==> config.mk <==
export PLATFORM = ihp-sg13g2
export DESIGN_NAME = uart_word_assembler
export DESIGN_NICKNAME = d
export VERILOG_FILES = /design/src/rtl/uart_word_pkg.sv /design/src/rtl/uart_word_assembler_capture.sv /design/src/rtl/uart_word_assembler.sv
export SDC_FILE = /design/constraint.sdc
export NUM_CORES = 1
export LEC_CHECK = 0
export BUFFER_PORTS_ARGS = -buffer_cell sg13g2_buf_2
export CAP_MARGIN = 10
export CORE_AREA = 20 20 83 86
export DETAILED_ROUTE_END_ITERATION = 7
export DIE_AREA = 0 0 103 106
export PLACE_DENSITY = 0.72
export SLEW_MARGIN = 20
export SYNTH_ARGS = -nofsm -noshare
export SYNTH_HDL_FRONTEND = slang
export SYNTH_SLANG_ARGS = --single-unit
==> constraint.sdc <==
create_clock -name clk -period 1.89 [get_ports clk]
set_input_delay 0.189 -clock clk [delete_from_list [all_inputs] [get_ports clk]]
set_output_delay 0.189 -clock clk [all_outputs]
set_load 0.1 [all_outputs]
==> src/rtl/uart_word_pkg.sv <==
// uart_word_pkg: shared FSM encoding, byte-framing constants and defaults for the UART word assembler.
package uart_word_pkg;
    typedef enum logic {IDLE, HIGH} state_t;
    localparam int DEF_WORD_WIDTH = 13;
    localparam int HDR_BIT        = 7;
    localparam int LO_BITS        = 7;
    localparam int HI_BITS        = DEF_WORD_WIDTH - LO_BITS;
    localparam int DEF_TIMEOUT    = 2048;
endpackage

==> src/rtl/uart_word_assembler_capture.sv <==
// uart_byte_capture: byte_rdy rising-edge detect, one-cycle uld_rx_data unload pulse and accept strobe.
//   clk, rst_n   : clock, asynchronous active-low reset
//   byte_rdy     : byte available from the receiver
//   uld_rx_data  : registered unload pulse, high the cycle after acceptance
//   accept       : combinational strobe, a byte is taken on the coming edge
module uart_byte_capture (
    input  logic clk,
    input  logic rst_n,
    input  logic byte_rdy,
    output logic uld_rx_data,
    output logic accept
);
    logic byte_rdy_d;
    assign accept = byte_rdy && !byte_rdy_d;
    always_ff @(posedge clk or negedge rst_n) begin
        if (!rst_n) begin
            byte_rdy_d  <= 1'b0;
            uld_rx_data <= 1'b0;
        end else begin
            byte_rdy_d  <= byte_rdy;
            uld_rx_data <= accept;
        end
    end
endmodule

==> src/rtl/uart_word_assembler.sv <==
// uart_word_assembler: rebuilds header/low byte pairs from the UART receiver into command words.
//   clk, rst_n                 : clock, asynchronous active-low reset
//   byte_rdy, rx_data          : byte from the receiver, unloaded via uld_rx_data
//   word_out, word_valid       : assembled word, held until word_ack
//   err_seq, err_overflow      : one-cycle framing and overwrite pulses
//   err_timeout                : one-cycle inter-byte timeout pulse
// Build option UART_WORD_TIMEOUT_EN adds the inter-byte timeout counter; otherwise err_timeout is 0.
module uart_word_assembler
    import uart_word_pkg::*;
#(
    parameter int BYTE_WIDTH     = 8,
    parameter int WORD_WIDTH     = DEF_WORD_WIDTH,
    parameter int TIMEOUT_CYCLES = DEF_TIMEOUT
) (
    input  logic                  clk,
    input  logic                  rst_n,
    input  logic                  byte_rdy,
    input  logic [BYTE_WIDTH-1:0] rx_data,
    output logic                  uld_rx_data,
    output logic [WORD_WIDTH-1:0] word_out,
    output logic                  word_valid,
    input  logic                  word_ack,
    output logic                  err_seq,
    output logic                  err_overflow,
    output logic                  err_timeout
);
    localparam int HW = WORD_WIDTH - LO_BITS;

    if (BYTE_WIDTH != 8 || WORD_WIDTH > 2 * (BYTE_WIDTH - 1) || TIMEOUT_CYCLES < 1) begin : g_bad_cfg
        $error("uart_word_assembler: unsupported configuration");
    end

    state_t        state;
    logic [HW-1:0] hi;
    logic          accept;
    logic          hdr;
    logic          complete;
    logic          tmo;

    uart_byte_capture u_capture (
        .clk         (clk),
        .rst_n       (rst_n),
        .byte_rdy    (byte_rdy),
        .uld_rx_data (uld_rx_data),
        .accept      (accept)
    );

    assign hdr      = rx_data[HDR_BIT];
    assign complete = accept && !hdr && state == HIGH;

`ifdef UART_WORD_TIMEOUT_EN
    localparam int CW = $clog2(TIMEOUT_CYCLES + 1);
    logic [CW-1:0] cnt;
    // An accepted byte on the expiry edge takes precedence over the timeout.
    assign tmo = state == HIGH && cnt == CW'(TIMEOUT_CYCLES) && !accept;
    always_ff @(posedge clk or negedge rst_n) begin
        if (!rst_n) begin
            cnt         <= '0;
            err_timeout <= 1'b0;
        end else begin
            cnt         <= (accept && hdr) ? '0 :
                           (state == HIGH && cnt != CW'(TIMEOUT_CYCLES)) ? cnt + 1'b1 : cnt;
            err_timeout <= tmo;
        end
    end
`else
    assign tmo         = 1'b0;
    assign err_timeout = 1'b0;
`endif

    always_ff @(posedge clk or negedge rst_n) begin
        if (!rst_n) begin
            state        <= IDLE;
            hi           <= '0;
            word_out     <= '0;
            word_valid   <= 1'b0;
            err_seq      <= 1'b0;
            err_overflow <= 1'b0;
        end else begin
            // A header in HIGH or a low byte in IDLE is a framing error.
            err_seq      <= accept && (hdr == (state == HIGH));
            err_overflow <= complete && word_valid && !word_ack;
            if (complete) begin
                word_out   <= {hi, rx_data[LO_BITS-1:0]};
                word_valid <= 1'b1;
                state      <= IDLE;
            end else if (word_ack) begin
                word_valid <= 1'b0;
            end
            if (accept && hdr) begin
                hi    <= rx_data[HW-1:0];
                state <= HIGH;
            end else if (tmo) begin
                state <= IDLE;
            end
        end
    end
endmodule

==> reports/metrics.cfg, run 1 <==
[placed_design]
dp_hpwl_um=2050
io_buffers=28
dp.cells=87
gp_congestion=0.504

[worst_setup_path]
worst_path_max_delay_cell=nand3b_1
endpoint=word_out[2]$_DFFE_PN0P_
cpPeakStageDelay_ns=0.41
worstPathMaxFanout=8
r2r-start=u_capture.byte_rdy_d$_DFF_PN0_
setup.worst_path.start=u_capture.byte_rdy_d$_DFF_PN0_
critPathRequiredTime_ns=1.97
critPathLaunchType=flip-flop
path_class=reg -> reg
cp-end-kind=flip-flop
r2r_slack_ns=0.67
cp.arrival_ns=1.30
path_cells=nor2b_2 -> nand3b_1 -> buf_2 -> mux2_2
crit-reg2reg-capture=word_out[2]$_DFFE_PN0P_
reg2regPathDepth=4

[clocking]
htree_levels=2
cts_tree=built
numCtsBuffers=5
postCtsHoldBufs=0
cts.sinks=25
clkTransAtPathRegs_ns=0.07
clockBufferDepth=2
clock_latency_ns=0.20
postCtsSetupBuffers=0
cts_repair_resize_count=0
cts-root-buf=buf_2

[sta]
worstMarginPinSlew_ns=0.455
finClkSkew_ns=0.00420
max_clock_freq_ghz=0.821
period_share_pct=64.4
drv_fanout=0
max_slew_margin_pct=81.8
drv_slew=0
rsz0062_at_grt=no
period_minus_slack_ns=1.22
finalSetupViolCount=0
hold_violations=0
tns_ns=0
whs_ns=0.0735

[global_routing]
grt_pass1_vias=589
grt_pass1_wl_um=3950
grt_max_degree=9
use_metal4_pct=0
grt_use_total_pct=3.55
grt_overflow=0
use_metal2_pct=7.77
top_usage_layer=Metal2
antenna_found_initial=0
grt_use_metal3_pct=6.58

[finish]
finalNonFillerCells=95
drive_gt1_share_pct=43.2
area_growth_pct=16.0
final_nets=106
final_cell_mix=34 x buf_2, 25 x dfrbpq_1, 14 x mux2_1
final_common_cell=buf_2
finish.utilization_pct=53.8
antennaDiodeCount=0

[route]
drc=0
vias=541
wl_per_cell_um=27.5
dr_wl_metal3_um=1420
wl_metal4_um=13
drt-metal2-wl_um=1180
postRouteWirelength_um=2620
vias_per_cell=5.69
drtIter0Drc=24
ant_nets=0
drtPass1Iterations=4

[logic_synthesis]
synth.net_count=70
netlist_instances=58
syn_area_per_cell_um2=30.2
syn-cell-area_um2=1750
ys_warn_count=1
synth-seq-cells=25
ys_seq_area_share_pct=69.9
yosysUniqueCellTypes=17

[floorplanning]
num_tap_cells=0
die_y_um=106
io_pins=30
die-area_um2=10900
rows=16
core_um2=3770
die_w_um=103
initial_core_util_pct=46.4

[min_path]
hold_class=in -> reg

[pwr]
power.density_nw_per_um2=746
p_leak_nw=121
ir_worst_vdd_v=0.00340

[outcome]
status=finished, final reports clean

[job]
maxCapViolCount=0

[how the worst min path moves through the flow]
stage	slack, ns	depth (start not counted)	from	endpoint
2_1_floorplan	0.22	0	byte_rdy	u_capture.byte_rdy_d$_DFF_PN0_
3_3_place_gp	0.26	1	u_capture.byte_rdy_d$_DFF_PN0_	u_capture.uld_rx_data$_DFF_PN0_
3_5_place_dp	0.27	1	u_capture.byte_rdy_d$_DFF_PN0_	u_capture.uld_rx_data$_DFF_PN0_
4_1_cts	0.07	1	byte_rdy	u_capture.byte_rdy_d$_DFF_PN0_
5_1_grt	0.05	1	byte_rdy	u_capture.byte_rdy_d$_DFF_PN0_
6_report	0.07	1	byte_rdy	u_capture.byte_rdy_d$_DFF_PN0_
[final cells by class]
cell class	instances	area, um^2
Fill cell	204	1740
Sequential cell	25	1220
Inverter	1	5.44
Timing Repair Buffer	32	285
Clock buffer	5	45.4
Tie cell	1	7.26
Clock inverter	3	16.3
Multi-Input combinational cell	28	446
[power breakdown]
part	internal (mW)	switching (mW)
Combinational	0.113	0.352
Clock	0.0579	0.105
Sequential	0.852	0.0344
Total	1.02	0.491
[cell usage after synthesis]
master	number	area (um^2)
nand2_1	1	7.26
dfrbpq_1	25	1220
nand3b_1	1	12.7
buf_4	1	14.5
mux2_1	14	254
nor2_1	1	7.26
xnor2_1	1	14.5
and2_1	1	9.07
inv_1	1	5.44
nor2b_2	1	12.7
buf_16	1	45.4
buf_1	1	7.26
mux2_2	5	99.8
tielo	1	7.26
nand2_2	1	10.9
o21ai_1	1	9.07
nand2b_1	1	9.07
[sequential cells by signal (all words and copies together), names as in the netlist]
signal                 count
word_out                  13
hi                         6
err_overflow               1
err_seq                    1
state                      1
u_capture.byte_rdy_d       1
u_capture.uld_rx_data      1
word_valid                 1
[layer usage]
metal / part of all wire [%] / vias to the layer above
Metal1: - / 286
Metal2: 45 / 249
Metal3: 54 / 6
Metal4: 0.50 / 0
Metal5: 0 / -
[per-stage QoR]
step           total power, mW  setup slack [ns]  cell area [um^2]
6_report                  1.51             0.673              2030
5_1_grt                   1.57             0.559              2030
4_1_cts                   1.53             0.620              2030
3_5_place_dp              1.37             0.516              1970
3_3_place_gp              1.37             0.584              1970
2_1_floorplan             1.27              1.05              1750
[critical path, delay by kind of cell (launching register included)]
| family | cells | cell delay (ns) |
|---|---|---|
| simple gates | 2 | 0.51 |
| buf+inv | 1 | 0.24 |
| flops | 1 | 0.19 |
| mux | 1 | 0.16 |
[cells by family (layout without fill, tap and decap cells)]
kind of cell | Yosys count | count (layout) | share of synthesized area, %
buf+inv | 4 | 41 | 4.15
compound gates | 1 | 1 | 0.518
xor+xnor | 1 | 1 | 0.829
mux | 19 | 19 | 20.2
other cells | 1 | 1 | 0.415
flops | 25 | 25 | 69.9
simple gates | 7 | 7 | 3.94
(Power assumes the default switching activity.)
==> run 2: changes to the inputs <==
==> constraint.sdc (replaced) <==
create_clock -name clk -period 1.2 [get_ports clk]
set_input_delay 0.12 -clock clk [delete_from_list [all_inputs] [get_ports clk]]
set_output_delay 0.12 -clock clk [all_outputs]
set_load 0.1 [all_outputs]
==> run 2 against run 1 <==
Against the previous run:
- non-clock buffer count increased by 4
- global-route usage increased by 0.38 points
- cell count increased by 4.2%
- worst hold slack improved by 0.029 ns
- sequential power increased by 58%
- critical path type is now in -> reg
==> reports/metrics.cfg, run 2 (synthesis results as in run 1) <==
[sta]
period_share_pct=92.5
finalSetupViolCount=0  ; unchanged
worstMarginPinSlew_ns=0.229  ; -0.227 ns
max_clock_freq_ghz=0.901
whs_ns=0.103  ; +0.0291 ns
rsz0062_at_grt=no
drv_slew=0  ; unchanged
finClkSkew_ns=0.00758  ; +0.00338 ns
hold_violations=0  ; unchanged
drv_fanout=0  ; unchanged
max_slew_margin_pct=90.9  ; +9.0 points
tns_ns=0  ; unchanged
period_minus_slack_ns=1.11

[route]
drtPass1Iterations=4  ; unchanged
drtIter0Drc=33  ; +38%
postRouteWirelength_um=2790  ; +6.6%
wl_per_cell_um=28.2  ; +2.3%
drc=0  ; unchanged
vias_per_cell=5.41  ; -4.9%
ant_nets=0  ; unchanged
vias=536  ; -0.92%

[finish]
area_growth_pct=18.1
final_cell_mix=34 x buf_2, 25 x dfrbpq_1, 14 x mux2_1
final_area_um2=2070  ; +1.9%
largest_registers=word_out x13, hi x6
largest_reg_flops=13  ; unchanged
antennaDiodeCount=0  ; unchanged
regArea_um2=1220  ; unchanged
drive_gt1_share_pct=41.4  ; -1.7 points
largest-register=word_out
finalNonFillerCells=99  ; +4.2%
final_nets=110  ; +3.8%
fill_cells=207  ; +1.5%
finish.utilization_pct=54.8  ; +1.0 points
final_common_cell=buf_2
multi_input_area_um2=446  ; unchanged

[placed_design]
dp_hpwl_um=2170  ; +5.6%
dp.cells=90  ; +3.4%
placed_area_um2=1990  ; +1.0%
io_buffers=28  ; unchanged
gp_congestion=0.515  ; +2.2%

[global_routing]
grt_use_metal3_pct=6.85  ; +0.26 points
use_metal2_pct=9.20  ; +1.4 points
grt_max_degree=9  ; unchanged
top_usage_layer=Metal2
use_metal4_pct=0  ; unchanged
grt_use_total_pct=3.93  ; +0.38 points
grt_pass1_vias=659  ; +12%
grt_pass1_wl_um=4360  ; +11%
grt_overflow=0  ; unchanged
antenna_found_initial=0  ; unchanged

[worst_setup_path]
reg2regPathDepth=4  ; unchanged
r2r-start=u_capture.byte_rdy_d$_DFF_PN0_
cp-end-kind=flip-flop
path_class=in -> reg
cp.arrival_ns=1.20  ; -0.10 ns
worstPathMaxFanout=5  ; -3
r2r_slack_ns=0.27  ; -0.40 ns
critPathRequiredTime_ns=1.29  ; -0.68 ns
crit-reg2reg-capture=word_out[1]$_DFFE_PN0P_
setup.worst_path.start=byte_rdy
critPathLaunchType=primary input

[floorplanning]
die_y_um=106  ; unchanged
io_pins=30  ; unchanged
num_tap_cells=0  ; unchanged
die-area_um2=10900  ; unchanged
initial_core_util_pct=46.4  ; unchanged
rows=16  ; unchanged
core_um2=3770  ; unchanged
die_w_um=103  ; unchanged

[clocking]
clkTransAtPathRegs_ns=0.07  ; about the same
htree_levels=2  ; unchanged
clockBufferDepth=2  ; unchanged
cts_tree=built
postCtsSetupBuffers=0  ; unchanged
cts.sinks=25  ; unchanged
numCtsBuffers=5  ; unchanged
clock_latency_ns=0.21  ; about the same
cts-root-buf=buf_2

[pwr]
power.density_nw_per_um2=1160  ; +56%
p_leak_nw=118  ; -2.0%
ir_worst_vdd_v=0.00510  ; +50%

[job]
maxCapViolCount=0  ; unchanged

[outcome]
status=finished, final reports clean

[min_path]
hold_class=in -> async

==> run 2: cell types whose count changed in the layout (fill, tap and decap cells not counted), sizes merged <==
| cell | change |
|---|---|
| buf | +3 |
| dlygate4sd3 | +1 |
==> run 2: where the power goes <==
part | internal [mW] | switching (mW)
sequential | 1.34 | 0.0554
clock | 0.0913 | 0.173
combinational | 0.180 | 0.557
==> run 2: how the worst max path moves through the flow <==
stage | end | cells after the start
2_1_floorplan | word_out[10]$_DFFE_PN0P_ | 5
3_3_place_gp | word_out[2]$_DFFE_PN0P_ | 5
3_5_place_dp | word_out[2]$_DFFE_PN0P_ | 5
4_1_cts | err_overflow$_DFF_PN0_ | 7
5_1_grt | word_out[1]$_DFFE_PN0P_ | 6
6_report | word_out[1]$_DFFE_PN0P_ | 6
==> run 2: cell type report <==
| class | instances | area share, % |
|---|---|---|
| tie cells | 1 | 0.351 |
| repair buffers | 36 | 15.6 |
| multi-input cells | 28 | 21.6 |
| clock buffers | 5 | 2.19 |
| clock inverters | 3 | 0.789 |
| flip-flops and latches | 25 | 59.2 |
| inverters | 1 | 0.263 |
==> run 2: critical path: stages <==
cell and delay (ns):
dlygate4sd3_1 0.34, buf_2 0.07, nor2b_2 0.14, nand3b_1 0.17, buf_1 0.18, mux2_2 0.17
==> run 2: metal layers <==
metal | share of wire [%] | routed length, um | vias up
Metal5 | 0 | 0 | -
Metal4 | 0.43 | 12 | 0
Metal3 | 51 | 1440 | 2
Metal2 | 48 | 1340 | 239
Metal1 | - | - | 295
==> run 2: stage by stage <==
stage                     power (mW)  setup WS, ns
after floorplan                 2.01         0.426
after global placement          2.16         0.234
after detailed placement        2.17         0.208
after CTS                       2.42        0.0563
after global routing            2.48        0.0303
final                           2.40        0.0904
==> run 2: repair_timing <==
| item | 4_1_cts | 5_1_grt |
|---|---|---|
| hold buffers | 1 | 0 |
| gates resized for setup | 0 | 1 |
| endpoints found under the setup margin | 0 | 1 |
| hold endpoints to repair | 1 | 0 |
==> run 3: changes to the inputs <==
--- a/config.mk
+++ b/config.mk
@@ -11,6 +11,7 @@
 export DETAILED_ROUTE_END_ITERATION = 7
 export DIE_AREA = 0 0 103 106
 export PLACE_DENSITY = 0.72
+export REMOVE_ABC_BUFFERS = 1
 export SLEW_MARGIN = 20
 export SYNTH_ARGS = -nofsm -noshare
 export SYNTH_HDL_FRONTEND = slang
==> run 3 against run 2 <==
Against the previous run:
- worst setup slack better by 0.033 ns
- global-route usage down 0.096 points
- clock power about the same
- largest cell class unchanged
- highest routed layer unchanged
==> reports/metrics.cfg, run 3 (synthesis results as in run 1) <==
[placed_design]
io_buffers=28  ; unchanged
dp.cells=89  ; -1.1%
gp_congestion=0.506  ; -1.8%
dp_hpwl_um=2120  ; -2.4%

[global_routing]
grt_overflow=0  ; unchanged
grt_pass1_vias=622  ; -5.6%
grt_max_degree=9  ; unchanged
grt_use_total_pct=3.83  ; -0.096 points
grt_pass1_wl_um=4260  ; -2.5%
antenna_found_initial=0  ; unchanged

[pwr]
power.density_nw_per_um2=1160  ; +0.32%
p_leak_nw=121  ; +2.2%
ir_worst_vdd_v=0.00749  ; +47%

[floorplanning]
initial_core_util_pct=46.4  ; unchanged
num_tap_cells=0  ; unchanged
io_pins=30  ; unchanged
die-area_um2=10900  ; unchanged
rows=16  ; unchanged
die_y_um=106  ; unchanged
die_w_um=103  ; unchanged
core_um2=3770  ; unchanged

[clocking]
clockBufferDepth=2  ; unchanged
clkTransAtPathRegs_ns=0.08  ; about the same
numCtsBuffers=5  ; unchanged
cts_tree=built
cts-root-buf=buf_2
cts_repair_resize_count=0  ; unchanged
cts.sinks=25  ; unchanged
htree_levels=2  ; unchanged
clock_latency_ns=0.20  ; about the same

[finish]
final_nets=109  ; -0.91%
drive_gt1_share_pct=40.8  ; -0.60 points
area_growth_pct=17.6
largest_registers=word_out x13, hi x6
finalNonFillerCells=98  ; -1.0%
largest-register=word_out
antennaDiodeCount=0  ; unchanged
final_common_cell=buf_2
final_cell_mix=33 x buf_2, 25 x dfrbpq_1, 14 x mux2_1
largest_reg_flops=13  ; unchanged

[sta]
max_clock_freq_ghz=0.929  ; +3.1%
drv_slew=0  ; unchanged
rsz0062_at_grt=no
period_minus_slack_ns=1.08  ; -0.0330 ns
finClkSkew_ns=0.00512  ; -0.00246 ns
tns_ns=0  ; unchanged
drv_fanout=0  ; unchanged
worstMarginPinSlew_ns=0.220  ; -0.00879 ns
max_slew_margin_pct=91.2  ; +0.35 points
period_share_pct=89.7  ; -2.8 points
hold_violations=0  ; unchanged
finalSetupViolCount=0  ; unchanged

[worst_setup_path]
cp_num_buf_inv=3  ; unchanged
worst_path_max_delay_cell=dlygate4sd3_1
critPathLaunchType=primary input
cp_top_family=buffers and inverters
cpPeakStageDelay_ns=0.34  ; about the same
path_class=in -> reg
worstPathMaxFanout=8  ; +3
setup.worst_path.start=byte_rdy
r2r-start=u_capture.byte_rdy_d$_DFF_PN0_
cp.arrival_ns=1.16  ; -0.04 ns
critPathRequiredTime_ns=1.29  ; about the same
path_cells=dlygate4sd3_1 -> buf_2 -> nor2b_2 -> nand3b_1 -> buf_1 -> mux2_2
cp-end-kind=flip-flop

[route]
drtPass1Iterations=2  ; -2
ant_nets=0  ; unchanged
postRouteWirelength_um=2710  ; -2.9%
drt-metal2-wl_um=1450  ; +7.8%
drtIter0Drc=28  ; -15%
vias=531  ; -0.93%
vias_per_cell=5.42  ; about the same
dr_wl_metal3_um=1250  ; -13%
wl_per_cell_um=27.7  ; -1.9%
wl_metal4_um=12  ; unchanged
drc=0  ; unchanged

[outcome]
status=finished, final reports clean

[job]
maxCapViolCount=0  ; unchanged

[min_path]
hold_class=in -> reg
min-delay-start=rx_data[3]

## run 3: cell types whose count changed in the layout (fill, tap and decap cells not counted)
cell	before	now
buf_2	34	33
## run 3: worst reg2reg max path, delay by kind of cell, from the launching register on
kind	cells	stage delay [ns]
and+or+nand+nor	2	0.22
DFF	1	0.20
buffers and inverters	1	0.18
muxes	1	0.18
## run 3: layer usage
| metal | share of wire (%) | global-route usage, % | up-vias |
|---|---|---|---|
| Metal1 | - | - | 292 |
| Metal2 | 53 | 9.56 | 235 |
| Metal3 | 46 | 6.25 | 4 |
| Metal4 | 0.44 | 0 | 0 |
| Metal5 | 0 | 0 | - |
## run 3: final timing paths
path	endpoint	slack [ns]	cells past startpoint
min	hi[3]$_DFFE_PN0P_	0.11	2
max reg2reg	word_out[0]$_DFFE_PN0P_	0.31	4
min in group asynchronous	word_out[8]$_DFFE_PN0P_	0.14	1
min reg2reg	u_capture.uld_rx_data$_DFF_PN0_	0.29	1
max in group asynchronous	word_valid$_DFFE_PN0P_	0.77	2
max	word_out[0]$_DFFE_PN0P_	0.12	6
## run 3: area by class of cell
class                           instances  area (um^2)
Clock buffer                            5         45.4
Clock inverter                          3         16.3
Fill cell                             200         1710
Inverter                                1         5.44
Multi-Input combinational cell         28          446
Sequential cell                        25         1220
Tie cell                                1         7.26
Timing Repair Buffer                   35          314
## run 3: power by group
group	switching [mW]	internal [mW]	total [mW]
Clock	0.170	0.0913	0.262
Combinational	0.557	0.180	0.737
Sequential	0.0565	1.34	1.40
Total	0.783	1.61	2.40
## run 3: metrics by stage
step / area (um^2) / total power, mW / hold WS [ns] / worst slack (ns) / utilization [%]
3_3_place_gp: 1980 / 2.16 / 0.217 / 0.273 / 52.5
4_1_cts: 2060 / 2.42 / 0.101 / 0.122 / 54.6
5_1_grt: 2060 / 2.48 / 0.0825 / 0.0951 / 54.6
6_report: 2060 / 2.40 / 0.105 / 0.123 / 54.6
3_5_place_dp: 1980 / 2.16 / 0.218 / 0.256 / 52.5
2_1_floorplan: 1680 / 2.00 / 0.152 / 0.0577 / -
## run 3: timing repair
action	CTS	global route
setup buffers	0	0
hold buffers	1	0
hold endpoints to repair	1	0
endpoints found under the setup margin	0	0
